$ cat src/rtl/usb_fs_pkg.sv
// Shared constants for the full-speed USB receive path: line-state encodings
// and the 4x oversampling geometry.
package usb_fs_pkg;

    typedef enum logic [1:0] {
        LS_SE0 = 2'b00,
        LS_J   = 2'b01,
        LS_K   = 2'b10,
        LS_SE1 = 2'b11
    } line_state_e;

    localparam int OVERSAMPLE   = 4;
    localparam int SAMPLE_PHASE = 2;
    localparam int PHASE_W      = $clog2(OVERSAMPLE);

    // NRZI: no change in line level encodes a 1, a change encodes a 0.
    function automatic logic nrzi_bit(input logic [1:0] cur, input logic [1:0] prev);
        return cur == prev;
    endfunction

endpackage

$ cat src/rtl/usb_sync_2ff.sv
// Parameterised-depth flop synchronizer for one asynchronous pin, with a
// selectable reset value so the line can idle in J.
module usb_sync_2ff #(
    parameter int   STAGES  = 2,
    parameter logic RST_VAL = 1'b0
) (
    input  logic clk,
    input  logic rst_n,
    input  logic d,
    output logic q
);

    logic [STAGES-1:0] ff;

    generate
        if (STAGES == 1) begin : g_one
            always_ff @(posedge clk) begin
                if (!rst_n) ff <= RST_VAL;
                else        ff <= d;
            end
        end else begin : g_chain
            always_ff @(posedge clk) begin
                if (!rst_n) ff <= {STAGES{RST_VAL}};
                else        ff <= {ff[STAGES-2:0], d};
            end
        end
    endgenerate

    assign q = ff[STAGES-1];

endmodule

$ cat src/rtl/usb_fs_rx_cdr.sv
// Full-speed USB receive front end: 4x oversampled clock/data recovery,
// NRZI decode, bit unstuffing, SE0 and EOP detection.
module usb_fs_rx_cdr
    import usb_fs_pkg::*;
#(
    parameter int SYNC_STAGES = 2,
    parameter int STUFF_LEN   = 6
) (
    input  logic       clk48mhz,
    input  logic       rst_n,
    input  logic       usb_dp_i,
    input  logic       usb_dn_i,
    input  logic       rx_en,
    output logic [1:0] line_state,
    output logic       se0,
    output logic       bit_valid,
    output logic       bit_data,
    output logic       stuff_err,
    output logic       eop
);

    localparam int CNT_W = $clog2(STUFF_LEN + 1);

    logic               dp_s;
    logic               dn_s;
    logic [1:0]         ls_sync;
    logic [PHASE_W-1:0] phase;
    logic [1:0]         prev_jk;
    logic [CNT_W-1:0]   ones_cnt;
    logic [1:0]         se0_cnt;
    logic               trans;
    logic               sample;
    logic               nrzi;

    logic [1:0]         nxt_prev_jk;
    logic [CNT_W-1:0]   nxt_ones;
    logic [1:0]         nxt_se0_cnt;
    logic               nxt_valid;
    logic               nxt_data;
    logic               nxt_stuff;
    logic               nxt_eop;

    usb_sync_2ff #(.STAGES(SYNC_STAGES), .RST_VAL(1'b1)) u_sync_dp (
        .clk   (clk48mhz),
        .rst_n (rst_n),
        .d     (usb_dp_i),
        .q     (dp_s)
    );

    usb_sync_2ff #(.STAGES(SYNC_STAGES), .RST_VAL(1'b0)) u_sync_dn (
        .clk   (clk48mhz),
        .rst_n (rst_n),
        .d     (usb_dn_i),
        .q     (dn_s)
    );

    assign ls_sync = {dn_s, dp_s};

    // A pending edge (synced pair differs from the registered state) re-centres
    // the phase and suppresses a sample that would otherwise land this cycle.
    assign trans  = ls_sync != line_state;
    assign sample = !trans && (phase == PHASE_W'(SAMPLE_PHASE));

    always_comb begin
        nxt_prev_jk = prev_jk;
        nxt_ones    = ones_cnt;
        nxt_se0_cnt = se0_cnt;
        nxt_valid   = 1'b0;
        nxt_data    = bit_data;
        nxt_stuff   = 1'b0;
        nxt_eop     = 1'b0;
        nrzi        = nrzi_bit(line_state, prev_jk);

        if (!rx_en) begin
            nxt_prev_jk = LS_J;
            nxt_ones    = '0;
            nxt_se0_cnt = '0;
        end else if (sample) begin
            case (line_state)
                LS_SE0: begin
                    if (se0_cnt != 2'd2) nxt_se0_cnt = se0_cnt + 2'd1;
                end
                LS_J, LS_K: begin
                    // One SE0 sample is enough to accept an EOP on the next J.
                    if (line_state == LS_J && se0_cnt != 2'd0) begin
                        nxt_eop     = 1'b1;
                        nxt_prev_jk = LS_J;
                        nxt_ones    = '0;
                        nxt_se0_cnt = '0;
                    end else begin
                        nxt_prev_jk = line_state;
                        nxt_se0_cnt = '0;
                        if (ones_cnt == CNT_W'(STUFF_LEN)) begin
                            nxt_stuff = nrzi;
                            nxt_ones  = '0;
                        end else begin
                            nxt_valid = 1'b1;
                            nxt_data  = nrzi;
                            nxt_ones  = nrzi ? ones_cnt + 1'b1 : '0;
                        end
                    end
                end
                default: ;
            endcase
        end
    end

    always_ff @(posedge clk48mhz) begin
        if (!rst_n) begin
            line_state <= LS_J;
            phase      <= '0;
            se0        <= 1'b0;
            prev_jk    <= LS_J;
            ones_cnt   <= '0;
            se0_cnt    <= '0;
            bit_valid  <= 1'b0;
            bit_data   <= 1'b0;
            stuff_err  <= 1'b0;
            eop        <= 1'b0;
        end else begin
            line_state <= ls_sync;
            phase      <= trans ? '0 : phase + 1'b1;
            if (sample) se0 <= (line_state == LS_SE0);
            prev_jk    <= nxt_prev_jk;
            ones_cnt   <= nxt_ones;
            se0_cnt    <= nxt_se0_cnt;
            bit_valid  <= nxt_valid;
            bit_data   <= nxt_data;
            stuff_err  <= nxt_stuff;
            eop        <= nxt_eop;
        end
    end

endmodule

$ cat config.mk
export PLATFORM = ihp-sg13g2
export DESIGN_NAME = usb_fs_rx_cdr
export DESIGN_NICKNAME = d
export VERILOG_FILES = /design/src/rtl/usb_fs_pkg.sv /design/src/rtl/usb_sync_2ff.sv /design/src/rtl/usb_fs_rx_cdr.sv
export SDC_FILE = /design/constraint.sdc
export NUM_CORES = 1
export LEC_CHECK = 0
export BUFFER_PORTS_ARGS = -buffer_cell sg13g2_buf_4
export CAP_MARGIN = 40
export CORE_AREA = 22 22 85 88
export CTS_CLUSTER_SIZE = 8
export DETAILED_ROUTE_END_ITERATION = 10
export DIE_AREA = 0 0 107 110
export GPL_TIMING_DRIVEN = 0
export PLACE_DENSITY = 0.71
export SLEW_MARGIN = 40
export SYNTH_ARGS = -nofsm -noshare
export SYNTH_HDL_FRONTEND = slang
export SYNTH_HIERARCHICAL = 1
export SYNTH_SLANG_ARGS = --single-unit
export TNS_END_PERCENT = 30
$ cat constraint.sdc
create_clock -name clk48mhz -period 1.2 [get_ports clk48mhz]
set_input_delay 0.24 -clock clk48mhz [delete_from_list [all_inputs] [get_ports clk48mhz]]
set_output_delay 0.24 -clock clk48mhz [all_outputs]
set_load 0.005 [all_outputs]
==> run summary, run 1 <==
largest area contributor in the netlist: dfrbpq_1
per-cell routed wire length: 18.1 µm
clock sink count: 20
Mapped Avg Cell Area: 18.0 µm²
RSZ-0062 raised after global routing: false
H-tree depth: 2
CP endpoint kind: flip-flop
Synth cell types: 24
Clock Tree Buf Depth: 2
die footprint: 11800 µm²
max-fanout violation count: 0
Flop pwr share: 0.755
Period Utilization, post-route: 0.902
die width: 107 µm
Layout area overhead: 20.9%
ys flop type: dfrbpq_1
Mapped Area: 1780 µm²
final-stage net count: 143
Area contributors post-synth: dfrbpq_1 55%, a21oi_1 3.6%, nand2b_1 3.6%
grt total ovfl: 0
Combinational Power Share: 0.064
via density per instance: 5.26
post-DP HPWL: 1.93 mm
DRC: 0
CP startpoint kind: flip-flop
fillers: 217
share of cells above drive strength 1: 0.199
Period minus WS final: 1.08 ns
area share of the largest cell type after synthesis: 0.550
final worst slack: 0.117 ns
number of global-route vias before repair: 707
pre-CTS setup slack: 0.0569 ns
Row Count: 17
Root Buffer: buf_2
DP Cell Count: 130
FF-to-FF path depth: 6
max-slew violations: 0
NetSw: 0.179 mW
final setup violation count: 0
Die Y: 110 µm
remaining antenna violation count: 0
TritonRoute pass-1 iters: 4
Max Clock Freq: 924 MHz
Starting DRT DRC Count: 16
# port buffers: 11
synth warn: 5
register area: 980 µm²
Vias: 716
hold path endpoint: u_sync_dn/ff[0]
Fin Clk Skew: 0.00367 ns
Max Cap Violations: 0
outcome: complete, no violations
Initial Utilization: 0.441
multi-input combinational cell area: 706 µm²
Ports: 12
Worst Hold Slack: 0.194 ns
largest net degree at the start of global routing: 9
maximum VDD drop: 9.07 mV
Critical Path RT: 1.29 ns
Arr. time, crit path: 1.17 ns
Util after Layout: 0.533
Tapcell Cnt: 0
worst hold stages: 2
Post-CTS Hold Buffers: 0
hold_sp: usb_dn_i
Int Power: 1.02 mW
slew margin rel.: 0.923
later-pin clock latency in the skew report: 0.19 ns
Power Total: 1.20 mW
gr usage total: 0.0328
Crit Path Max Fanout: 8
Ant. Diodes: 0
CTS tree: done
Placed Area: 2090 µm²
reg2reg setup slack: 0.12 ns
Pwr Density: 557 nW/µm²
fin cells: 136
Yosys reg bits: 20
TritonCTS Buffers: 5
CP Class: reg2reg
top cells by count, synth: 20 x dfrbpq_1, 7 x a21oi_1, 7 x nand2b_1
Hold Fails Final Rpt: 0
reg-to-reg startpoint: line_state[0]
Total Wirelength: 2.47 mm
switch share: 0.149
r2r endpoint: bit_data
leakage: 130 nW
Final Instance Area: 2150 µm²
clock share of power: 0.181
initial antenna violation count: 0
clock-pin transition on the worst setup and hold timing paths: 0.06 ns
routability cong.: 0.471
Hold Crit Class: in2reg
total negative slack: 0 ns
sequential share of the synthesized area: 0.550
top-count cell post-synth: dfrbpq_1
global-route wire length before repair: 4.10 mm
Least-Margin Pin Slew: 0.192 ns
Post-Synthesis Cells: 99
Placeable Area: 4040 µm²
## sequential cells by signal, summed over array words and instances, names as in the netlist
name and flops:
ones_cnt 3, stuff_err 1, se0 1, line_state 2, bit_data 1, se0_cnt 2, bit_valid 1, eop 1
phase 2, u_sync_dn/ff 2, u_sync_dp/ff 2, prev_jk 2
## repair_timing
action | CTS | global route
setup buffers | 0 | 1
endpoints found under the setup margin | 0 | 12
gates resized for setup | 0 | 2
## cells by family after synthesis
family,Yosys count,share of synthesized area
compound gates,16,0.0885
xor+xnor,3,0.0244
buf+inv,7,0.0418
flops,20,0.550
mux,2,0.0204
other cells,3,0.0122
simple gates,48,0.263
## area by class of cell
cell class / count / area share
Buffer: 2 / 0.0219
Clock buffer: 5 / 0.0211
Inverter: 5 / 0.0126
Multi-Input combinational cell: 69 / 0.328
Sequential cell: 20 / 0.455
Tie cell: 20 / 0.0674
Timing Repair Buffer: 15 / 0.0944
## power by group through the flow
stage	Sequential [mW]	Combinational, mW	Clock (mW)
floorplan	0.919	0.0496	0
global route	0.904	0.0858	0.247
finish	0.906	0.0764	0.217
detailed placement	0.920	0.0739	0
CTS	0.905	0.0742	0.227
global placement	0.920	0.0695	0
## worst max-delay path by stage
| stage | from | endpoint | slack [ns] | cells after the start |
|---|---|---|---|---|
| detailed placement | line_state[0] | bit_data | 0.06 | 6 |
| CTS | line_state[0] | bit_data | 0.04 | 6 |
| floorplan | line_state[0] | bit_data | 0.21 | 5 |
| global route | line_state[0] | ones_cnt[2] | 0.02 | 7 |
| global placement | line_state[0] | bit_data | 0.13 | 5 |
| finish | line_state[0] | bit_data | 0.12 | 6 |
## metal layers
layer   GRT usage  wire length (µm)  up-vias
Metal5          0                 0        -
Metal4          0                30        0
Metal3     0.0532              1000        4
Metal2     0.0809              1430      307
Metal1          -                 -      405
## cells in the final DEF, fill, tap and decap left out, drive strengths merged, types with 5 or more instances in the layout
cell,Yosys,routed
nand2,6,6
nand2b,9,9
tiehi,3,20
nor2,7,7
nor3,6,6
inv,5,5
a21oi,7,7
dfrbpq,20,20
buf,2,22
and2,6,6
## worst max-delay path: stages, from the launching register on
cell and delay [ns]:
dfrbpq_1 0.20, buf_4 0.12, nor2b_1 0.11, a22oi_1 0.13, nor4_2 0.15, mux2_1 0.19
and2_1 0.08
Note: power is estimated with default switching activity, not from simulation.
==> run 2, diff against run 1 <==
--- a/config.mk
+++ b/config.mk
@@ -11,7 +11,6 @@
 export CTS_CLUSTER_SIZE = 8
 export DETAILED_ROUTE_END_ITERATION = 10
 export DIE_AREA = 0 0 107 110
-export GPL_TIMING_DRIVEN = 0
 export PLACE_DENSITY = 0.71
 export SLEW_MARGIN = 40
 export SYNTH_ARGS = -nofsm -noshare
==> run 2 against run 1 <==
  * Sequential cell count did not move
  * Non-clock buffer count is 2 lower
  * Maximum frequency rose by 1.5%
  * Highest routed layer unchanged
==> run summary, run 2 (synthesized netlist as in run 1, its figures left out) <==
outcome: complete, no violations
max-fanout violation count: 0
multi-input combinational cell area: 706 µm²
Initial Utilization: 0.441
Placeable Area: 4040 µm²
Vias: 692
CTS tree: done
number of global-route vias before repair: 666
Worst Hold Slack: 0.196 ns
largest net degree at the start of global routing: 9
via density per instance: 5.16
WL Metal3: 948 µm
CP startpoint kind: flip-flop
gr usage total: 0.0323
Layout area overhead: 17.4%
remaining antenna violation count: 0
die width: 107 µm
TritonCTS Buffers: 5
maximum VDD drop: 3.31 mV
Period minus WS final: 1.07 ns
Hold Fails Final Rpt: 0
clock sink count: 20
Metal4 Routed Length: 35 µm
Post-CTS Hold Buffers: 0
crit-path leading delay family: simple AND/OR/NAND/NOR gates
Total Wirelength: 2.49 mm
WP buf/inv: 1
Crit Path Max Fanout: 5
slew margin rel.: 0.916
DRC: 0
fin cells: 134
Least-Margin Pin Slew: 0.210 ns
clock-pin transition on the worst setup and hold timing paths: 0.06 ns
Tapcell Cnt: 0
die footprint: 11800 µm²
leakage: 130 nW
routability cong.: 0.471
TritonRoute pass-1 iters: 4
RSZ-0062 raised after global routing: false
most frequent cells in the layout: 20 x dfrbpq_1, 20 x tiehi, 11 x buf_4, 7 x nand2b_1, 7 x a21oi_1
Util after Layout: 0.518
Critical Path RT: 1.27 ns
Max Cap Violations: 0
Row Count: 17
Largest register FFs: 3
# port buffers: 11
share of cells above drive strength 1: 0.172
DP Cell Count: 129
initial antenna violation count: 0
Root Buffer: buf_2
Metal2 wire length: 1.50 mm
grt total ovfl: 0
register area: 980 µm²
largest stage delay on the critical path: 0.24 ns
Ant. Diodes: 0
global-route wire length before repair: 3.96 mm
per-cell routed wire length: 18.6 µm
fillers: 237
Ports: 12
Pwr Density: 569 nW/µm²
post-CTS setup buffer count: 0
final setup violation count: 0
Hold Crit Class: in2reg
Clock Tree Buf Depth: 2
Period Utilization, post-route: 0.888
CP endpoint kind: flip-flop
Arr. time, crit path: 1.13 ns
crit-path cells: buf_1, and2_1, o21ai_1, nor2_2, nand4_1, a21oi_1
Resized Gates After CTS: 0
total negative slack: 0 ns
CP Class: reg2reg
max-slew violations: 0
post-DP HPWL: 1.95 mm
Largest Register: ones_cnt
H-tree depth: 2
CP max-delay cell: dfrbpq_1
later-pin clock latency in the skew report: 0.19 ns
Starting DRT DRC Count: 20
final-stage net count: 141
Fin Clk Skew: 0.00216 ns
Max Clock Freq: 938 MHz
Die Y: 110 µm
## run 2: cell types whose count changed in the layout (fill, tap and decap cells not counted)
cell	change
buf_1	+2
buf_4	-2
buf_8	-2
## run 2: area by class of cell
cell class,count,share of cell area
Clock buffer,5,0.0217
Sequential cell,20,0.468
Tie cell,20,0.0694
Inverter,5,0.0130
Multi-Input combinational cell,69,0.337
Timing Repair Buffer,15,0.0902
## run 2: path summary, 6_finish.rpt
path | start | endpoint | slack (ns) | cells after the start
worst max register to register | line_state[0] | ones_cnt[1] | 0.13 | 6
worst min register to register | u_sync_dn/ff[0] | u_sync_dn/ff[1] | 0.27 | 1
worst min-delay path | usb_dn_i | u_sync_dn/ff[0] | 0.20 | 2
worst max-delay path | line_state[0] | ones_cnt[1] | 0.13 | 6
## run 2: where the power goes
| group | internal [mW] | switching (mW) |
|---|---|---|
| sequential | 0.900 | 0.00685 |
| clock | 0.0828 | 0.133 |
| combinational | 0.0311 | 0.0365 |
| total | 1.01 | 0.176 |
## run 2: per-stage QoR
step                      total power [mW]  instance area [µm²]  worst slack (ns)
final                                 1.19                 2090             0.134
after detailed placement             0.988                 2050             0.148
after global placement               0.986                 2050             0.195
after CTS                             1.20                 2090             0.130
after global routing                  1.23                 2090           0.00838
after floorplan                      0.969                 1910             0.211
## run 2: layer usage
| metal | vias up | global-route usage | share of wire |
|---|---|---|---|
| Metal3 | 12 | 0.0452 | 0.38 |
| Metal5 | - | 0 | 0 |
| Metal1 | 397 | - | - |
| Metal4 | 0 | 0 | 0.014 |
| Metal2 | 283 | 0.0891 | 0.60 |
==> run 3, diff against run 2 <==
==> constraint.sdc (replaced) <==
create_clock -name clk48mhz -period 1.1 [get_ports clk48mhz]
set_input_delay 0.22 -clock clk48mhz [delete_from_list [all_inputs] [get_ports clk48mhz]]
set_output_delay 0.22 -clock clk48mhz [all_outputs]
set_load 0.005 [all_outputs]
==> run 3 against run 2 <==
  * Clock power increased by 9.7%
  * Critical path type unchanged
  * Via count increased by 8.2%
  * Hold slack got worse by 0.015 ns
  * Die area unchanged
  * Register-to-register slack got worse by 0.07 ns
  * Largest cell class unchanged
  * Maximum frequency increased by 3.2%
  * Combinational power increased by 11%
  * Sequential share of layout area decreased by 0.28 points
  * Sequential power increased by 9.2%
  * Critical endpoint is now ones_cnt[2]
  * Sequential cell count unchanged
  * Setup slack got worse by 0.067 ns
==> run summary, run 3 (synthesized netlist as in run 1, its figures left out) <==
Initial Utilization: 0.441
outcome: complete, no violations
Ant. Diodes: 0
Pwr Density: 617 nW/µm²
final setup violation count: 0
TritonCTS Buffers: 5
via density per instance: 5.51
# port buffers: 11
grt total ovfl: 0
Crit Path Max Fanout: 7
initial antenna violation count: 0
per-cell routed wire length: 18.6 µm
TritonRoute pass-1 iters: 4
CTS tree: done
Starting DRT DRC Count: 30
Max Cap Violations: 0
Metal2 wire length: 1.36 mm
CP max-delay cell: dfrbpq_1
max-fanout violation count: 0
max-slew violations: 0
Tapcell Cnt: 0
CP startpoint kind: flip-flop
Critical Path RT: 1.17 ns
Max Clock Freq: 968 MHz
Layout area overhead: 18.3%
Root Buffer: buf_2
routability cong.: 0.471
maximum VDD drop: 3.10 mV
total negative slack: 0 ns
remaining antenna violation count: 0
number of global-route vias before repair: 748
die width: 107 µm
H-tree depth: 2
gr usage total: 0.0341
Power Total: 1.30 mW
die footprint: 11800 µm²
Ports: 12
Period minus WS final: 1.03 ns
Metal4 Routed Length: 171 µm
commonest non-fill, non-tap cell in the layout: tiehi
Least-Margin Pin Slew: 0.201 ns
slew margin rel.: 0.920
later-pin clock latency in the skew report: 0.19 ns
share of cells above drive strength 1: 0.176
crit-path cells: nor2b_2, a22oi_1, or2_1, o21ai_1, a21oi_1
Largest Register: ones_cnt
leakage: 127 nW
Vias: 749
DRC: 0
Clock Tree Buf Depth: 2
Post-CTS Hold Buffers: 0
Hold Fails Final Rpt: 0
largest net degree at the start of global routing: 9
largest stage delay on the critical path: 0.26 ns
RSZ-0062 raised after global routing: true
Hold Crit Class: in2reg
CP endpoint kind: flip-flop
clock sink count: 20
Row Count: 17
Largest register FFs: 3
Total Wirelength: 2.53 mm
Final Instance Area: 2110 µm²
post-DP HPWL: 2.03 mm
Fin Clk Skew: 0.0103 ns
Arr. time, crit path: 1.11 ns
clock-pin transition on the worst setup and hold timing paths: 0.06 ns
CP Class: reg2reg
Die Y: 110 µm
final-stage net count: 143
Placeable Area: 4040 µm²
WL Metal3: 997 µm
global-route wire length before repair: 4.23 mm
Period Utilization, post-route: 0.940
fillers: 245
most frequent cells in the layout: 20 x tiehi, 19 x dfrbpq_1, 11 x buf_4, 7 x nand2b_1, 7 x a21oi_1
Placed Area: 2050 µm²
-- run 3: changes by cell type in the layout (fill, tap and decap cells not counted) --
cell      delta
buf_1        +2
dfrbpq_1     -1
dfrbpq_2     +1
-- run 3: final cells by class --
type / instances / area [µm²] / share of cell area
Multi-Input combinational cell: 69 / 706 / 0.335
Inverter: 5 / 27.2 / 0.0129
Clock buffer: 5 / 45.4 / 0.0215
Sequential cell: 20 / 982 / 0.466
Timing Repair Buffer: 17 / 203 / 0.0964
Tie cell: 20 / 145 / 0.0688
-- run 3: critical path: cells and delay by family, from the launching register on --
| kind | cells | cell delay, ns |
|---|---|---|
| AND/OR/NAND/NOR | 2 | 0.36 |
| AO/OA/AOI/OAI | 3 | 0.30 |
| flip-flops | 1 | 0.26 |
-- run 3: final timing paths --
| kind | from | to | slack, ns | depth (start not counted) |
|---|---|---|---|---|
| hold reg to reg | u_sync_dn/ff[0] | u_sync_dn/ff[1] | 0.26 | 1 |
| setup reg to reg | line_state[1] | ones_cnt[2] | 0.07 | 5 |
| hold / removal | usb_dn_i | u_sync_dn/ff[0] | 0.18 | 2 |
| setup / recovery | line_state[1] | ones_cnt[2] | 0.07 | 5 |
-- run 3: per-stage QoR --
stage / utilization / cells / worst slack [ns] / hold WS, ns
after global routing: 0.522 / 136 / -0.00853 / 0.151
final: 0.522 / 136 / 0.0665 / 0.181
after CTS: 0.520 / 135 / 0.0386 / 0.169
after floorplan: - / 116 / 0.111 / 0.241
after detailed placement: 0.508 / 130 / 0.0615 / 0.256
after global placement: 0.508 / 130 / 0.0845 / 0.250
-- run 3: repair_timing --
action | CTS | global route
resized for setup | 0 | 1
setup buffers | 0 | 1
setup endpoints to repair | 0 | 5
-- run 3: metal layers --
| layer | vias to the layer above | part of all wire | global-route usage |
|---|---|---|---|
| Metal1 | 401 | - | - |
| Metal2 | 310 | 0.54 | 0.0882 |
| Metal3 | 38 | 0.39 | 0.0506 |
| Metal4 | 0 | 0.068 | 0.00204 |
| Metal5 | - | 0 | 0 |
-- run 3: report_power, final --
group          total [mW]  switching, mW  internal (mW)
Combinational      0.0751         0.0401         0.0350
Clock               0.237          0.146         0.0905
Sequential          0.989        0.00747          0.981
Total                1.30          0.194           1.11
